**src/rtl/decode_operand_fetch_ctrl_pkg.sv**
```systemverilog
// Shared types and constants for the displacement/immediate fetch sequencer.
package decode_operand_fetch_ctrl_pkg;

    typedef enum logic [3:0] {
        LEN_8    = 4'b0001,
        LEN_16   = 4'b0010,
        LEN_32   = 4'b0100,
        LEN_FULL = 4'b1000
    } len_onehot_e;

    typedef enum logic [1:0] {
        IDLE = 2'd0,
        DISP = 2'd1,
        IMM  = 2'd2,
        DONE = 2'd3
    } state_e;

    // Byte counter must reach the largest field (ptr16:32 immediate = 6 bytes).
    localparam int CNT_W                = 3;
    localparam int FULL_IMM_BYTES_DFLT  = 6;
    localparam int FULL_DISP_BYTES_DFLT = 4;

endpackage

```
**src/rtl/decode_operand_fetch_ctrl_if.sv**
```systemverilog
// Descriptor, prefetch-queue and result bundle between decode, prefetch queue and issue.
interface decode_operand_fetch_ctrl_if;
    logic        flush;
    logic        start;
    logic        displacement_is_present;
    logic [3:0]  displacement_length;
    logic        immediate_is_present;
    logic [3:0]  immediate_length;
    logic        q_valid;
    logic [7:0]  q_byte;
    logic        q_ready;
    logic        busy;
    logic        done;
    logic        error;
    logic [31:0] displacement;
    logic [31:0] immediate;
    logic [15:0] selector;

    modport master (
        output flush, start, displacement_is_present, displacement_length,
               immediate_is_present, immediate_length, q_valid, q_byte,
        input  q_ready, busy, done, error, displacement, immediate, selector
    );

    modport slave (
        input  flush, start, displacement_is_present, displacement_length,
               immediate_is_present, immediate_length, q_valid, q_byte,
        output q_ready, busy, done, error, displacement, immediate, selector
    );
endinterface

```
**src/rtl/decode_operand_fetch_ctrl_operand_length_to_count.sv**
```systemverilog
// Maps a one-hot field length plus present bit to a byte count and an illegal flag.
module operand_length_to_count
    import decode_operand_fetch_ctrl_pkg::*;
#(
    parameter int FULL_BYTES = 4
) (
    input  logic             i_present,
    input  logic [3:0]       i_len,
    output logic [CNT_W-1:0] o_count,
    output logic             o_illegal
);
    always_comb begin
        o_count   = '0;
        o_illegal = 1'b0;
        if (i_present) begin
            case (i_len)
                LEN_8:    o_count = CNT_W'(1);
                LEN_16:   o_count = CNT_W'(2);
                LEN_32:   o_count = CNT_W'(4);
                LEN_FULL: o_count = CNT_W'(FULL_BYTES);
                default:  o_illegal = 1'b1;
            endcase
        end
    end
endmodule

```
**src/rtl/decode_operand_fetch_ctrl.sv**
```systemverilog
// Pulls displacement then immediate bytes from the prefetch queue and assembles them little-endian.
module decode_operand_fetch_ctrl
    import decode_operand_fetch_ctrl_pkg::*;
#(
    parameter int FULL_IMM_BYTES  = FULL_IMM_BYTES_DFLT,
    parameter int FULL_DISP_BYTES = FULL_DISP_BYTES_DFLT
) (
    input  logic clock,
    input  logic reset_n,
    decode_operand_fetch_ctrl_if.slave bus
);
    state_e           r_state;
    logic [CNT_W-1:0] r_count;
    logic [CNT_W-1:0] r_disp_cnt;
    logic [CNT_W-1:0] r_imm_cnt;
    logic             r_done;
    logic             r_error;
    logic [31:0]      r_displacement;
    logic [31:0]      r_immediate;
    logic [15:0]      r_selector;

    logic [CNT_W-1:0] w_disp_cnt;
    logic [CNT_W-1:0] w_imm_cnt;
    logic             w_disp_illegal;
    logic             w_imm_illegal;
    logic             w_q_ready;
    logic             w_accept;
    logic             w_disp_last;
    logic             w_imm_last;

    operand_length_to_count #(.FULL_BYTES(FULL_DISP_BYTES)) u_disp_len (
        .i_present (bus.displacement_is_present),
        .i_len     (bus.displacement_length),
        .o_count   (w_disp_cnt),
        .o_illegal (w_disp_illegal)
    );

    operand_length_to_count #(.FULL_BYTES(FULL_IMM_BYTES)) u_imm_len (
        .i_present (bus.immediate_is_present),
        .i_len     (bus.immediate_length),
        .o_count   (w_imm_cnt),
        .o_illegal (w_imm_illegal)
    );

    // Flush must block the byte accept in the same cycle it is raised.
    assign w_q_ready   = ((r_state == DISP) || (r_state == IMM)) && !bus.flush;
    assign w_accept    = w_q_ready && bus.q_valid;
    assign w_disp_last = (r_count == (r_disp_cnt - CNT_W'(1)));
    assign w_imm_last  = (r_count == (r_imm_cnt - CNT_W'(1)));

    always_ff @(posedge clock or negedge reset_n) begin
        if (!reset_n) begin
            r_state        <= IDLE;
            r_count        <= '0;
            r_disp_cnt     <= '0;
            r_imm_cnt      <= '0;
            r_done         <= 1'b0;
            r_error        <= 1'b0;
            r_displacement <= '0;
            r_immediate    <= '0;
            r_selector     <= '0;
        end else if (bus.flush) begin
            r_state <= IDLE;
            r_count <= '0;
            r_done  <= 1'b0;
            r_error <= 1'b0;
        end else begin
            r_done  <= 1'b0;
            r_error <= 1'b0;
            case (r_state)
                IDLE: begin
                    if (bus.start) begin
                        r_displacement <= '0;
                        r_immediate    <= '0;
                        r_selector     <= '0;
                        r_count        <= '0;
                        r_disp_cnt     <= w_disp_cnt;
                        r_imm_cnt      <= w_imm_cnt;
                        if (w_disp_illegal || w_imm_illegal) begin
                            r_state <= DONE;
                            r_done  <= 1'b1;
                            r_error <= 1'b1;
                        end else if (w_disp_cnt != '0) begin
                            r_state <= DISP;
                        end else if (w_imm_cnt != '0) begin
                            r_state <= IMM;
                        end else begin
                            r_state <= DONE;
                            r_done  <= 1'b1;
                        end
                    end
                end
                DISP: begin
                    if (w_accept) begin
                        case (r_count)
                            3'd0:    r_displacement[7:0]   <= bus.q_byte;
                            3'd1:    r_displacement[15:8]  <= bus.q_byte;
                            3'd2:    r_displacement[23:16] <= bus.q_byte;
                            3'd3:    r_displacement[31:24] <= bus.q_byte;
                            default: ;
                        endcase
                        if (w_disp_last) begin
                            r_count <= '0;
                            if (r_imm_cnt != '0) begin
                                r_state <= IMM;
                            end else begin
                                r_state <= DONE;
                                r_done  <= 1'b1;
                            end
                        end else begin
                            r_count <= r_count + CNT_W'(1);
                        end
                    end
                end
                IMM: begin
                    // Lanes 4-5 of a far pointer carry the segment selector.
                    if (w_accept) begin
                        case (r_count)
                            3'd0:    r_immediate[7:0]   <= bus.q_byte;
                            3'd1:    r_immediate[15:8]  <= bus.q_byte;
                            3'd2:    r_immediate[23:16] <= bus.q_byte;
                            3'd3:    r_immediate[31:24] <= bus.q_byte;
                            3'd4:    r_selector[7:0]    <= bus.q_byte;
                            3'd5:    r_selector[15:8]   <= bus.q_byte;
                            default: ;
                        endcase
                        if (w_imm_last) begin
                            r_count <= '0;
                            r_state <= DONE;
                            r_done  <= 1'b1;
                        end else begin
                            r_count <= r_count + CNT_W'(1);
                        end
                    end
                end
                DONE:    r_state <= IDLE;
                default: r_state <= IDLE;
            endcase
        end
    end

    assign bus.q_ready      = w_q_ready;
    assign bus.busy         = (r_state != IDLE);
    assign bus.done         = r_done;
    assign bus.error        = r_error;
    assign bus.displacement = r_displacement;
    assign bus.immediate    = r_immediate;
    assign bus.selector     = r_selector;

endmodule

```
**src/flat_wrapper.sv**
```systemverilog
// flat-port wrapper written by rule: the top's interface ports become plain ports
module decode_operand_fetch_ctrl_flat import decode_operand_fetch_ctrl_pkg::*;
#(
    parameter int FULL_IMM_BYTES  = FULL_IMM_BYTES_DFLT,
    parameter int FULL_DISP_BYTES = FULL_DISP_BYTES_DFLT
)
  (clock, reset_n, bus_flush, bus_start, bus_displacement_is_present, bus_displacement_length, bus_immediate_is_present, bus_immediate_length, bus_q_valid, bus_q_byte, bus_q_ready, bus_busy, bus_done, bus_error, bus_displacement, bus_immediate, bus_selector);
  decode_operand_fetch_ctrl_if bus_i ();
  input  logic clock;
  input  logic reset_n;
  input wire logic [$bits(bus_i.flush)-1:0] bus_flush;
  input wire logic [$bits(bus_i.start)-1:0] bus_start;
  input wire logic [$bits(bus_i.displacement_is_present)-1:0] bus_displacement_is_present;
  input wire logic [$bits(bus_i.displacement_length)-1:0] bus_displacement_length;
  input wire logic [$bits(bus_i.immediate_is_present)-1:0] bus_immediate_is_present;
  input wire logic [$bits(bus_i.immediate_length)-1:0] bus_immediate_length;
  input wire logic [$bits(bus_i.q_valid)-1:0] bus_q_valid;
  input wire logic [$bits(bus_i.q_byte)-1:0] bus_q_byte;
  output wire logic [$bits(bus_i.q_ready)-1:0] bus_q_ready;
  output wire logic [$bits(bus_i.busy)-1:0] bus_busy;
  output wire logic [$bits(bus_i.done)-1:0] bus_done;
  output wire logic [$bits(bus_i.error)-1:0] bus_error;
  output wire logic [$bits(bus_i.displacement)-1:0] bus_displacement;
  output wire logic [$bits(bus_i.immediate)-1:0] bus_immediate;
  output wire logic [$bits(bus_i.selector)-1:0] bus_selector;
  assign bus_i.flush = bus_flush;
  assign bus_i.start = bus_start;
  assign bus_i.displacement_is_present = bus_displacement_is_present;
  assign bus_i.displacement_length = bus_displacement_length;
  assign bus_i.immediate_is_present = bus_immediate_is_present;
  assign bus_i.immediate_length = bus_immediate_length;
  assign bus_i.q_valid = bus_q_valid;
  assign bus_i.q_byte = bus_q_byte;
  assign bus_q_ready = bus_i.q_ready;
  assign bus_busy = bus_i.busy;
  assign bus_done = bus_i.done;
  assign bus_error = bus_i.error;
  assign bus_displacement = bus_i.displacement;
  assign bus_immediate = bus_i.immediate;
  assign bus_selector = bus_i.selector;
  decode_operand_fetch_ctrl #(.FULL_IMM_BYTES(FULL_IMM_BYTES), .FULL_DISP_BYTES(FULL_DISP_BYTES)) u_core (.clock(clock), .reset_n(reset_n), .bus(bus_i));
endmodule
```
**config.mk**
```make
export PLATFORM = ihp-sg13g2
export DESIGN_NAME = decode_operand_fetch_ctrl_flat
export DESIGN_NICKNAME = d
export VERILOG_FILES = /design/src/rtl/decode_operand_fetch_ctrl_pkg.sv /design/src/rtl/decode_operand_fetch_ctrl_if.sv /design/src/rtl/decode_operand_fetch_ctrl_operand_length_to_count.sv /design/src/rtl/decode_operand_fetch_ctrl.sv /design/src/flat_wrapper.sv
export SDC_FILE = /design/constraint.sdc
export NUM_CORES = 1
export LEC_CHECK = 0
export BUFFER_PORTS_ARGS = -buffer_cell sg13g2_buf_2
export CAP_MARGIN = 5
export CORE_ASPECT_RATIO = 1.1
export CORE_MARGIN = 18
export CORE_UTILIZATION = 40
export DETAILED_ROUTE_END_ITERATION = 8
export PLACE_DENSITY_LB_ADDON = 0.08
export RECOVER_POWER = 25
export SYNTH_ARGS = -nofsm -noshare
export SYNTH_HDL_FRONTEND = slang
export SYNTH_SLANG_ARGS = --single-unit
```
**constraint.sdc**
```tcl
create_clock -name clock -period 1.9 [get_ports clock]
set_input_delay 0.38 -clock clock [delete_from_list [all_inputs] [get_ports clock]]
set_output_delay 0.38 -clock clock [all_outputs]
set_load 0.02 [all_outputs]
```
==> reports/summary.txt, run 1 <==
Slew HR -> 85.02%
Arr. time, crit path -> 1110 ps
syn_nets -> 358
uppermost layer routed -> Metal4
Hold Fails Final Rpt -> 0
CTS buffer count -> 17
Hold Path Class -> primary input to flop
Slew Viols, Final -> 0
first-pass GRT wire length -> 23.44 mm
Die Wd -> 167.4 um
worst skew pair latency -> 290 ps
Resized cells post-CTS -> 0
leakage power -> 660.6 nW
most common cell after layout, fill and taps aside -> buf_2
switching part of the total -> 20.90%
DRC errors left -> 0
TritonCTS clock tree -> done
most frequent cells in the layout -> buf_2 (105), dfrbpq_1 (93), mux2_1 (82), buf_1 (27), and2_1 (18)
Hold Path End -> u_core.r_state[0]
Yosys warning total -> 1
fin cells -> 472
IR drop worst, VDD -> 6.601 mV
Die Span Y -> 180.6 um
Slew @ Worst Pin -> 375.5 ps
Mapped Cells -> 335
Metal3 Routed Length -> 7.362 mm
FF+latch count, synth -> 93
WP buf/inv -> 2
net switching power figure -> 0.001303 W
Nets -> 494
Int Pwr -> 0.004930 W
setup violators final -> 0
Reg power frac -> 53.1%
DR vias/cell -> 5.953
Ports -> 107
HPWL Detailed -> 12.00 mm
wirelength, routed -> 15.57 mm
DRT Metal2 WL -> 8.068 mm
Inst Count DP -> 452
diodes inserted -> 0
Pre-antenna DRT Iters -> 4
htree depth -> 4
status -> complete, but fails checks
Critical Path RT -> 1520 ps
routability cong. -> 0.5207
worst r2r src -> u_core.r_state[1]
Tot GR Track Use -> 7.132%
slowest CP cell -> dfrbpq_1
syn_area_per_cell -> 22.69 um^2
register area share after synthesis -> 59.94%
CTS clock-pin slew for the worst setup and hold paths -> 30 ps
share of layout cells above drive strength 1 -> 26.69%
Clock Skew -> 5.106 ps
max incr delay on CP -> 230 ps
largest net degree at the start of global routing -> 17
Area Growth Syn to Fin -> 22.80%
crit-path max FO -> 8
die area -> 30230 um^2
post-route ant nets -> 0
Tapcells -> 0
vias in the first global route -> 3140
Initial Utilization -> 40.38%
Congestion Overflow GR -> 0
Rows -> 38
WS Path Type -> flop to output pin
Post-CTS Setup Repair Bufs -> 0
crit path launch type -> flop
Yosys cell types -> 30
clock buffer depth -> 2
Max Cap Violations -> 0
setup TNS -> 0 ps
Comb power frac -> 17.3%
clock sink count -> 93
min Tclk post-route -> 1487 ps
Vias -> 2810
I/O Buffers -> 106
Top Family by Delay on Critical Path -> buffers and inverters
Clk pwr share -> 29.7%
Total Power -> 0.006233 W
Max Freq -> 0.6724 GHz
Post-synth top flop -> dfrbpq_1
failing checks -> fanout limit
Core Box Area -> 18820 um^2
Clock Tree Root -> buf_8
max-fanout violation count -> 1
min-delay src -> bus_flush
FF-to-FF setup slack -> 570 ps
Iteration-0 DRC Markers -> 73
CP endpoint kind -> output pin
worst reg2reg endpoint -> u_core.bus.immediate[17]
unrepaired setup endpoints after global routing -> no
critical path, cell by cell -> buf_1 -> nand2b_1 -> a21oi_1 -> buf_2
worst hold path depth -> 2
WL/cell -> 32.99 um
fraction of the cycle the final worst path needs -> 78.27%
Post-CTS Hold Buffers -> 0
DR WL Metal4 -> 138 um
Synth Cell Area -> 7601 um^2
initial antenna violation count -> 0
pwr dens -> 667.8 nW/um^2
reg2reg path depth -> 5
worst register-to-register path: stages, from the launching register on:
cell and delay (ps):
dfrbpq_1 230, inv_4 60, mux2_1 160, or3_1 190, nand2b_1 360, mux2_1 210
routing by layer:
layer	track usage (%)	vias up
Metal1	-	1517
Metal2	16.98	1270
Metal3	12.01	23
Metal4	0.08998	0
Metal5	0	-
how the worst max path moves through the flow:
stage / from / end / slack, ps / depth (start not counted)
after global routing: u_core.r_state[0] / bus_q_ready / 300 / 4
after detailed placement: bus_q_valid / u_core.bus.immediate[17] / 380 / 6
after global placement: bus_q_valid / u_core.bus.immediate[17] / 410 / 6
after CTS: u_core.r_state[0] / bus_q_ready / 400 / 4
after floorplan: bus_q_valid / u_core.bus.selector[0] / 690 / 6
final: u_core.r_state[0] / bus_q_ready / 410 / 4
power groups by stage:
| stage | logic [W] | registers, W | clock network (W) |
|---|---|---|---|
| 6_report | 0.00108 | 0.00331 | 0.00185 |
| 5_1_grt | 0.00117 | 0.00335 | 0.00194 |
| 4_1_cts | 0.00110 | 0.00332 | 0.00188 |
| 3_5_place_dp | 0.00110 | 0.00334 | 0 |
| 3_3_place_gp | 0.00109 | 0.00334 | 0 |
| 2_1_floorplan | 0.000499 | 0.00348 | 0 |
stage by stage:
stage / hold slack, ps / worst slack (ps) / utilization (%) / area, um^2
5_1_grt: 267.7 / 304.7 / 49.59 / 9333
6_report: 272.3 / 412.8 / 49.59 / 9333
4_1_cts: 262.4 / 396.3 / 49.60 / 9337
3_5_place_dp: 294.1 / 376.1 / 45.54 / 8571
2_1_floorplan: 269.8 / 693.1 / - / 7601
3_3_place_gp: 284.7 / 412.0 / 45.54 / 8571
registers in the layout, indices dropped and copies added, names as in the netlist:
register                 cells
u_core.r_count               3
u_core.bus.displacement     32
u_core.r_disp_cnt            3
u_core.bus.done              1
u_core.bus.immediate        32
u_core.r_imm_cnt             3
u_core.r_state               2
u_core.bus.selector         16
u_core.bus.error             1
area by class of cell:
type | count | area [um^2]
Fill cell | 1042 | 9489
Clock buffer | 17 | 749.3
Sequential cell | 93 | 4556
Inverter | 9 | 54.43
Multi-Input combinational cell | 218 | 2809
Timing Repair Buffer | 132 | 1149
Clock inverter | 3 | 16.33
logic make-up (layout without fill, tap and decap cells):
logic type,after synthesis,in the layout,synth area share [%]
buf+inv,24,161,3.103
xor+xnor,7,7,1.337
compound gates,38,38,5.156
flops,93,93,59.94
simple gates,91,91,10.89
mux,82,82,19.58
cells in the mapped netlist (2+ instances only):
library cell  instances  area [um^2]
nor2b_1               6        54.43
buf_4                 7        101.6
o21ai_1              17        154.2
nand3_1               3        27.22
buf_2                 3        27.22
xnor2_1               2        29.03
nor4_1                4        43.55
a221oi_1              3        43.55
mux2_1               82         1488
nor3_1                7        63.50
dfrbpq_1             93         4556
nand2_2               2        21.77
nand2b_1             10        90.72
and2_1               18        163.3
buf_1                 4        29.03
or2_1                 4        36.29
nand3b_1              7        88.91
inv_1                 8        43.55
xor2_1                5        72.58
nand2_1              14        101.6
a21oi_1               9        81.65
nor2_1               12        87.09
a21o_1                8        101.6
Note: power is estimated with default switching activity, not from simulation.
==> run 2: changes to the inputs <==
- clock period: 1.9 -> 1.29 ns (I/O delays scaled with it)
==> run 2 against run 1 <==
  * The flow still finishes with violations (fanout limit)
  * Hold slack lost 110 ps
  * Critical path depth unchanged
  * Utilization is 0.96 points higher
  * Via count rose by 4.1%
  * Register-to-register slack lost 440 ps
  * Die area unchanged
  * First-iteration DRC count up 44%
  * Non-clock buffer count is 11 higher
  * Worst setup slack got worse by 340 ps
  * Largest cell class unchanged
  * Largest power group unchanged
  * Highest routed layer unchanged
==> reports/summary.txt, run 2 (synthesis gave the netlist of run 1 again) <==
setup TNS -> 0 ps
Tot GR Track Use -> 7.109%
TritonCTS clock tree -> done
DRC errors left -> 0
Hold Fails Final Rpt -> 0
share of layout cells above drive strength 1 -> 29.61%
Clock Skew -> 8.065 ps
Rows -> 38
Slew @ Worst Pin -> 257.3 ps
slowest CP cell -> dfrbpq_2
worst setup margin -> 75.02 ps
pwr dens -> 973.2 nW/um^2
initial antenna violation count -> 0
max incr delay on CP -> 210 ps
Die Span Y -> 180.6 um
Die Wd -> 167.4 um
placed instance area -> 8733 um^2
Clock Tree Root -> buf_8
cell mode on critical path -> buf_2
fill count -> 1039
clock buffer depth -> 2
htree depth -> 4
Iteration-0 DRC Markers -> 105
Congestion Overflow GR -> 0
CTS buffer count -> 17
Initial Utilization -> 40.38%
DR vias/cell -> 6.058
Nets -> 505
worst skew pair latency -> 300 ps
fraction of the cycle the final worst path needs -> 94.18%
Hold Path Class -> primary input to flop
post-route ant nets -> 0
die area -> 30230 um^2
Critical Path RT -> 1030 ps
Core Box Area -> 18820 um^2
setup violators final -> 0
WL/cell -> 32.50 um
min Tclk post-route -> 1215 ps
I/O Buffers -> 106
most frequent cells in the layout -> buf_2 (108), dfrbpq_1 (91), mux2_1 (82), buf_1 (26), and2_1 (18)
largest net degree at the start of global routing -> 17
wirelength, routed -> 15.70 mm
HPWL Detailed -> 12.10 mm
critical path, cell by cell -> buf_2 -> nand2b_1 -> a21oi_2 -> buf_2
crit path launch type -> flop
clock sink count -> 93
crit-path max FO -> 8
Inst Count DP -> 462
leakage power -> 653.2 nW
DRT Metal2 WL -> 8.142 mm
Vias -> 2926
DR WL Metal4 -> 141 um
fin cells -> 483
failing checks -> fanout limit
Ports -> 107
WS Path Type -> flop to output pin
Slew Viols, Final -> 0
Setup WS pre-CTS -> 45.70 ps
routability cong. -> 0.5261
Post-Layout Inst Area -> 9515 um^2
most common cell after layout, fill and taps aside -> buf_2
Pre-antenna DRT Iters -> 4
unrepaired setup endpoints after global routing -> yes
max-fanout violation count -> 1
uppermost layer routed -> Metal4
Tapcells -> 0
diodes inserted -> 0
Max Freq -> 0.8231 GHz
Post-CTS Hold Buffers -> 0
Metal3 Routed Length -> 7.413 mm
Arr. time, crit path -> 960 ps
CTS clock-pin slew for the worst setup and hold paths -> 30 ps
CP endpoint kind -> output pin
Max Cap Violations -> 0
status -> complete, but fails checks
Area Growth Syn to Fin -> 25.18%
vias in the first global route -> 3240
Slew HR -> 89.74%
first-pass GRT wire length -> 23.63 mm
IR drop worst, VDD -> 13.15 mV
[run 2: changes by cell type in the layout (fill, tap and decap cells not counted), moves of 2 or more]
cell | previous run | this run
buf_4 | 0 | 8
buf_2 | 105 | 108
dfrbpq_1 | 93 | 91
dfrbpq_2 | 0 | 2
[run 2: area by class of cell]
class	count	area (um^2)	share of cell area, %
clock buffers	17	749.3	7.876
clock inverters	3	16.33	0.1716
inverters	9	54.43	0.5721
multi-input cells	218	2827	29.71
flip-flops and latches	93	4560	47.92
repair buffers	143	1308	13.75
[run 2: repair_timing]
action / CTS / global route
setup buffers: 1 / 0
gates resized for setup: 2 / 7
pin swaps: 0 / 1
endpoints found under the setup margin: 1 / 6
[run 2: path summary, 6_finish.rpt]
kind | from | to | slack, ps | cells past startpoint
max in group asynchronous | reset_n | u_core.bus.immediate[15] | 470 | 3
min in group asynchronous | reset_n | u_core.bus.immediate[20] | 380 | 2
hold / removal | bus_flush | u_core.r_state[0] | 160 | 2
setup / recovery | u_core.r_state[0] | bus_q_ready | 80 | 4
setup reg to reg | u_core.r_count[0] | u_core.r_count[2] | 130 | 7
hold reg to reg | u_core.r_disp_cnt[2] | u_core.r_disp_cnt[2] | 290 | 2
[run 2: critical path: cells and delay by family, from the launching register on]
family / cells / cell delay [ps]
buffers and inverters: 2 / 220
AO/OA/AOI/OAI: 1 / 110
flip-flops: 1 / 210
AND/OR/NAND/NOR: 1 / 120
[run 2: report_power, final]
part / switching, W / internal (W) / total [W]
sequential: 0.000213 / 0.00466 / 0.00487
clock: 0.000871 / 0.00186 / 0.00273
combinational: 0.000862 / 0.000792 / 0.00165
total: 0.00195 / 0.00731 / 0.00926
[run 2: stage by stage]
step | hold WS [ps] | utilization (%) | total power (W)
2_1_floorplan | 269.8 | - | 0.005860
3_5_place_dp | 288.1 | 46.39 | 0.006583
4_1_cts | 152.5 | 50.54 | 0.009339
6_report | 160.3 | 50.55 | 0.009259
5_1_grt | 159.4 | 50.55 | 0.009582
3_3_place_gp | 286.2 | 46.39 | 0.006568
[run 2: per-layer routing]
metal / track usage [%] / vias to the layer above
Metal4: 0 / 0
Metal1: - / 1542
Metal2: 17.10 / 1352
Metal3: 11.91 / 32
Metal5: 0 / -
==> run 3: changes to the inputs <==
- CORE_ASPECT_RATIO: 1.1 -> 0.7
==> run 3 against run 2 <==
  * The run still ends with fanout limit unresolved
  * Sequential power is essentially flat
  * Routed wire length down 1.7%
  * Count of clock-buffer cells in the layout unchanged
  * Utilization up 0.43 points
  * Largest cell class unchanged
  * Hold slack better by 3.4 ps
  * Die area up 0.48%
  * Global-route usage decreased by 0.21 points
  * Critical endpoint unchanged
==> reports/summary.txt, run 3 (synthesis gave the netlist of run 1 again) <==
critical path, cell by cell -> buf_1 -> nand2b_1 -> a21oi_2 -> buf_8
Hold Path End -> u_core.r_state[0]
crit-path max FO -> 7
vias in the first global route -> 3230
die area -> 30380 um^2
Top Family by Delay on Critical Path -> buffers and inverters
fraction of the cycle the final worst path needs -> 94.41%
Slew @ Worst Pin -> 279.7 ps
reg2reg path depth -> 7
DR vias/cell -> 5.979
Initial Utilization -> 40.83%
DRC errors left -> 0
Hold Path Class -> primary input to flop
HPWL Detailed -> 12.01 mm
Clock Tree Root -> buf_8
Tot GR Track Use -> 6.898%
min-delay src -> bus_flush
Die Wd -> 200.8 um
initial antenna violation count -> 0
Ports -> 107
first-pass GRT wire length -> 23.61 mm
Tapcells -> 0
Nets -> 502
Rows -> 30
clock buffer depth -> 2
Congestion Overflow GR -> 0
share of layout cells above drive strength 1 -> 28.96%
Area Growth Syn to Fin -> 24.87%
max-fanout violation count -> 1
worst setup margin -> 72.05 ps
I/O Buffers -> 106
clock sink count -> 93
WS Path Type -> flop to output pin
wirelength, routed -> 15.43 mm
post-route ant nets -> 0
Slew Viols, Final -> 0
Max Cap Violations -> 0
Post-CTS Hold Buffers -> 0
Hold Fails Final Rpt -> 0
htree depth -> 4
Clock Skew -> 11.57 ps
setup violators final -> 0
most common cell after layout, fill and taps aside -> buf_2
most frequent cells in the layout -> buf_2 (106), dfrbpq_1 (91), mux2_1 (82), buf_1 (26), and2_1 (18)
fill count -> 1033
Setup WS pre-CTS -> 68.08 ps
worst r2r src -> u_core.r_count[1]
placed instance area -> 8720 um^2
max incr delay on CP -> 210 ps
failing checks -> fanout limit
pwr dens -> 970.7 nW/um^2
WL/cell -> 32.14 um
Total Power -> 0.009213 W
Slew HR -> 88.84%
WP buf/inv -> 2
diodes inserted -> 0
Critical Path RT -> 1030 ps
Max Freq -> 0.8211 GHz
Post-Layout Inst Area -> 9491 um^2
TritonCTS clock tree -> done
leakage power -> 635.9 nW
Arr. time, crit path -> 960 ps
fin cells -> 480
Pre-antenna DRT Iters -> 4
min Tclk post-route -> 1218 ps
worst hold path depth -> 2
routability cong. -> 0.4765
Iteration-0 DRC Markers -> 96
CP endpoint kind -> output pin
Die Span Y -> 151.3 um
CTS clock-pin slew for the worst setup and hold paths -> 30 ps
fin util -> 50.98%
Inst Count DP -> 459
worst skew pair latency -> 300 ps
worst reg2reg endpoint -> u_core.r_state[1]
crit path launch type -> flop
FF-to-FF setup slack -> 80 ps
Vias -> 2870
slowest CP cell -> dfrbpq_2
status -> complete, but fails checks
IR drop worst, VDD -> 15.65 mV
largest net degree at the start of global routing -> 17
CTS buffer count -> 17
Core Box Area -> 18620 um^2
## run 3: cell types whose count changed in the layout (fill, tap and decap cells not counted)
| cell | delta |
|---|---|
| a21o_1 | +1 |
| a21o_2 | -1 |
| buf_2 | -2 |
| buf_4 | -3 |
| buf_8 | +2 |
| nand2_1 | -1 |
| nand2_2 | +1 |
| nor4_1 | +1 |
| nor4_2 | -1 |
## run 3: worst register-to-register path, delay by kind of cell, from the launching register on
kind	cells	stage delay (ps)
AOI/OAI and AO/OA	3	380
and+or+nand+nor	2	280
DFF	1	220
buffers and inverters	2	200
## run 3: worst max-delay path by stage
stage	endpoint	from	slack (ps)	cells after the start
2_1_floorplan	u_core.bus.selector[0]	u_core.r_state[1]	170	7
3_3_place_gp	u_core.bus.displacement[24]	bus_start	90	6
3_5_place_dp	u_core.bus.displacement[28]	bus_start	70	6
4_1_cts	bus_q_ready	u_core.r_state[0]	20	4
5_1_grt	u_core.r_state[1]	u_core.r_count[1]	-40	7
6_report	bus_q_ready	u_core.r_state[0]	70	4
## run 3: final cells by class
| type | instances | area [um^2] | share of cell area, % |
|---|---|---|---|
| Inverter | 9 | 54.43 | 0.5735 |
| Sequential cell | 93 | 4560 | 48.04 |
| Multi-Input combinational cell | 218 | 2818 | 29.69 |
| Clock buffer | 17 | 749.3 | 7.895 |
| Timing Repair Buffer | 140 | 1294 | 13.63 |
| Clock inverter | 3 | 16.33 | 0.1721 |
## run 3: metrics by stage
stage          setup TNS, ps  hold WS (ps)
2_1_floorplan              0         269.8
3_3_place_gp               0         296.5
3_5_place_dp               0         295.1
4_1_cts                    0         142.7
5_1_grt               -46.88         159.4
6_report                   0         163.7
## run 3: metal layers
| layer | global-route usage [%] | wire length [um] |
|---|---|---|
| Metal5 | 0 | 0 |
| Metal3 | 12.37 | 7594 |
| Metal4 | 0.09928 | 94 |
| Metal2 | 15.35 | 7741 |
## run 3: what timing repair did
item / in CTS / in global routing
setup endpoints to repair: 1 / 2
pin swaps: 0 / 2
gates resized for setup: 1 / 4
endpoints found under the hold margin: 0 / 0
setup buffers: 1 / 0
## run 3: report_power, final
part / switching [W] / internal, W
clock network: 0.000840 / 0.00186
logic: 0.000848 / 0.000791
registers: 0.000211 / 0.00466
total: 0.00190 / 0.00731
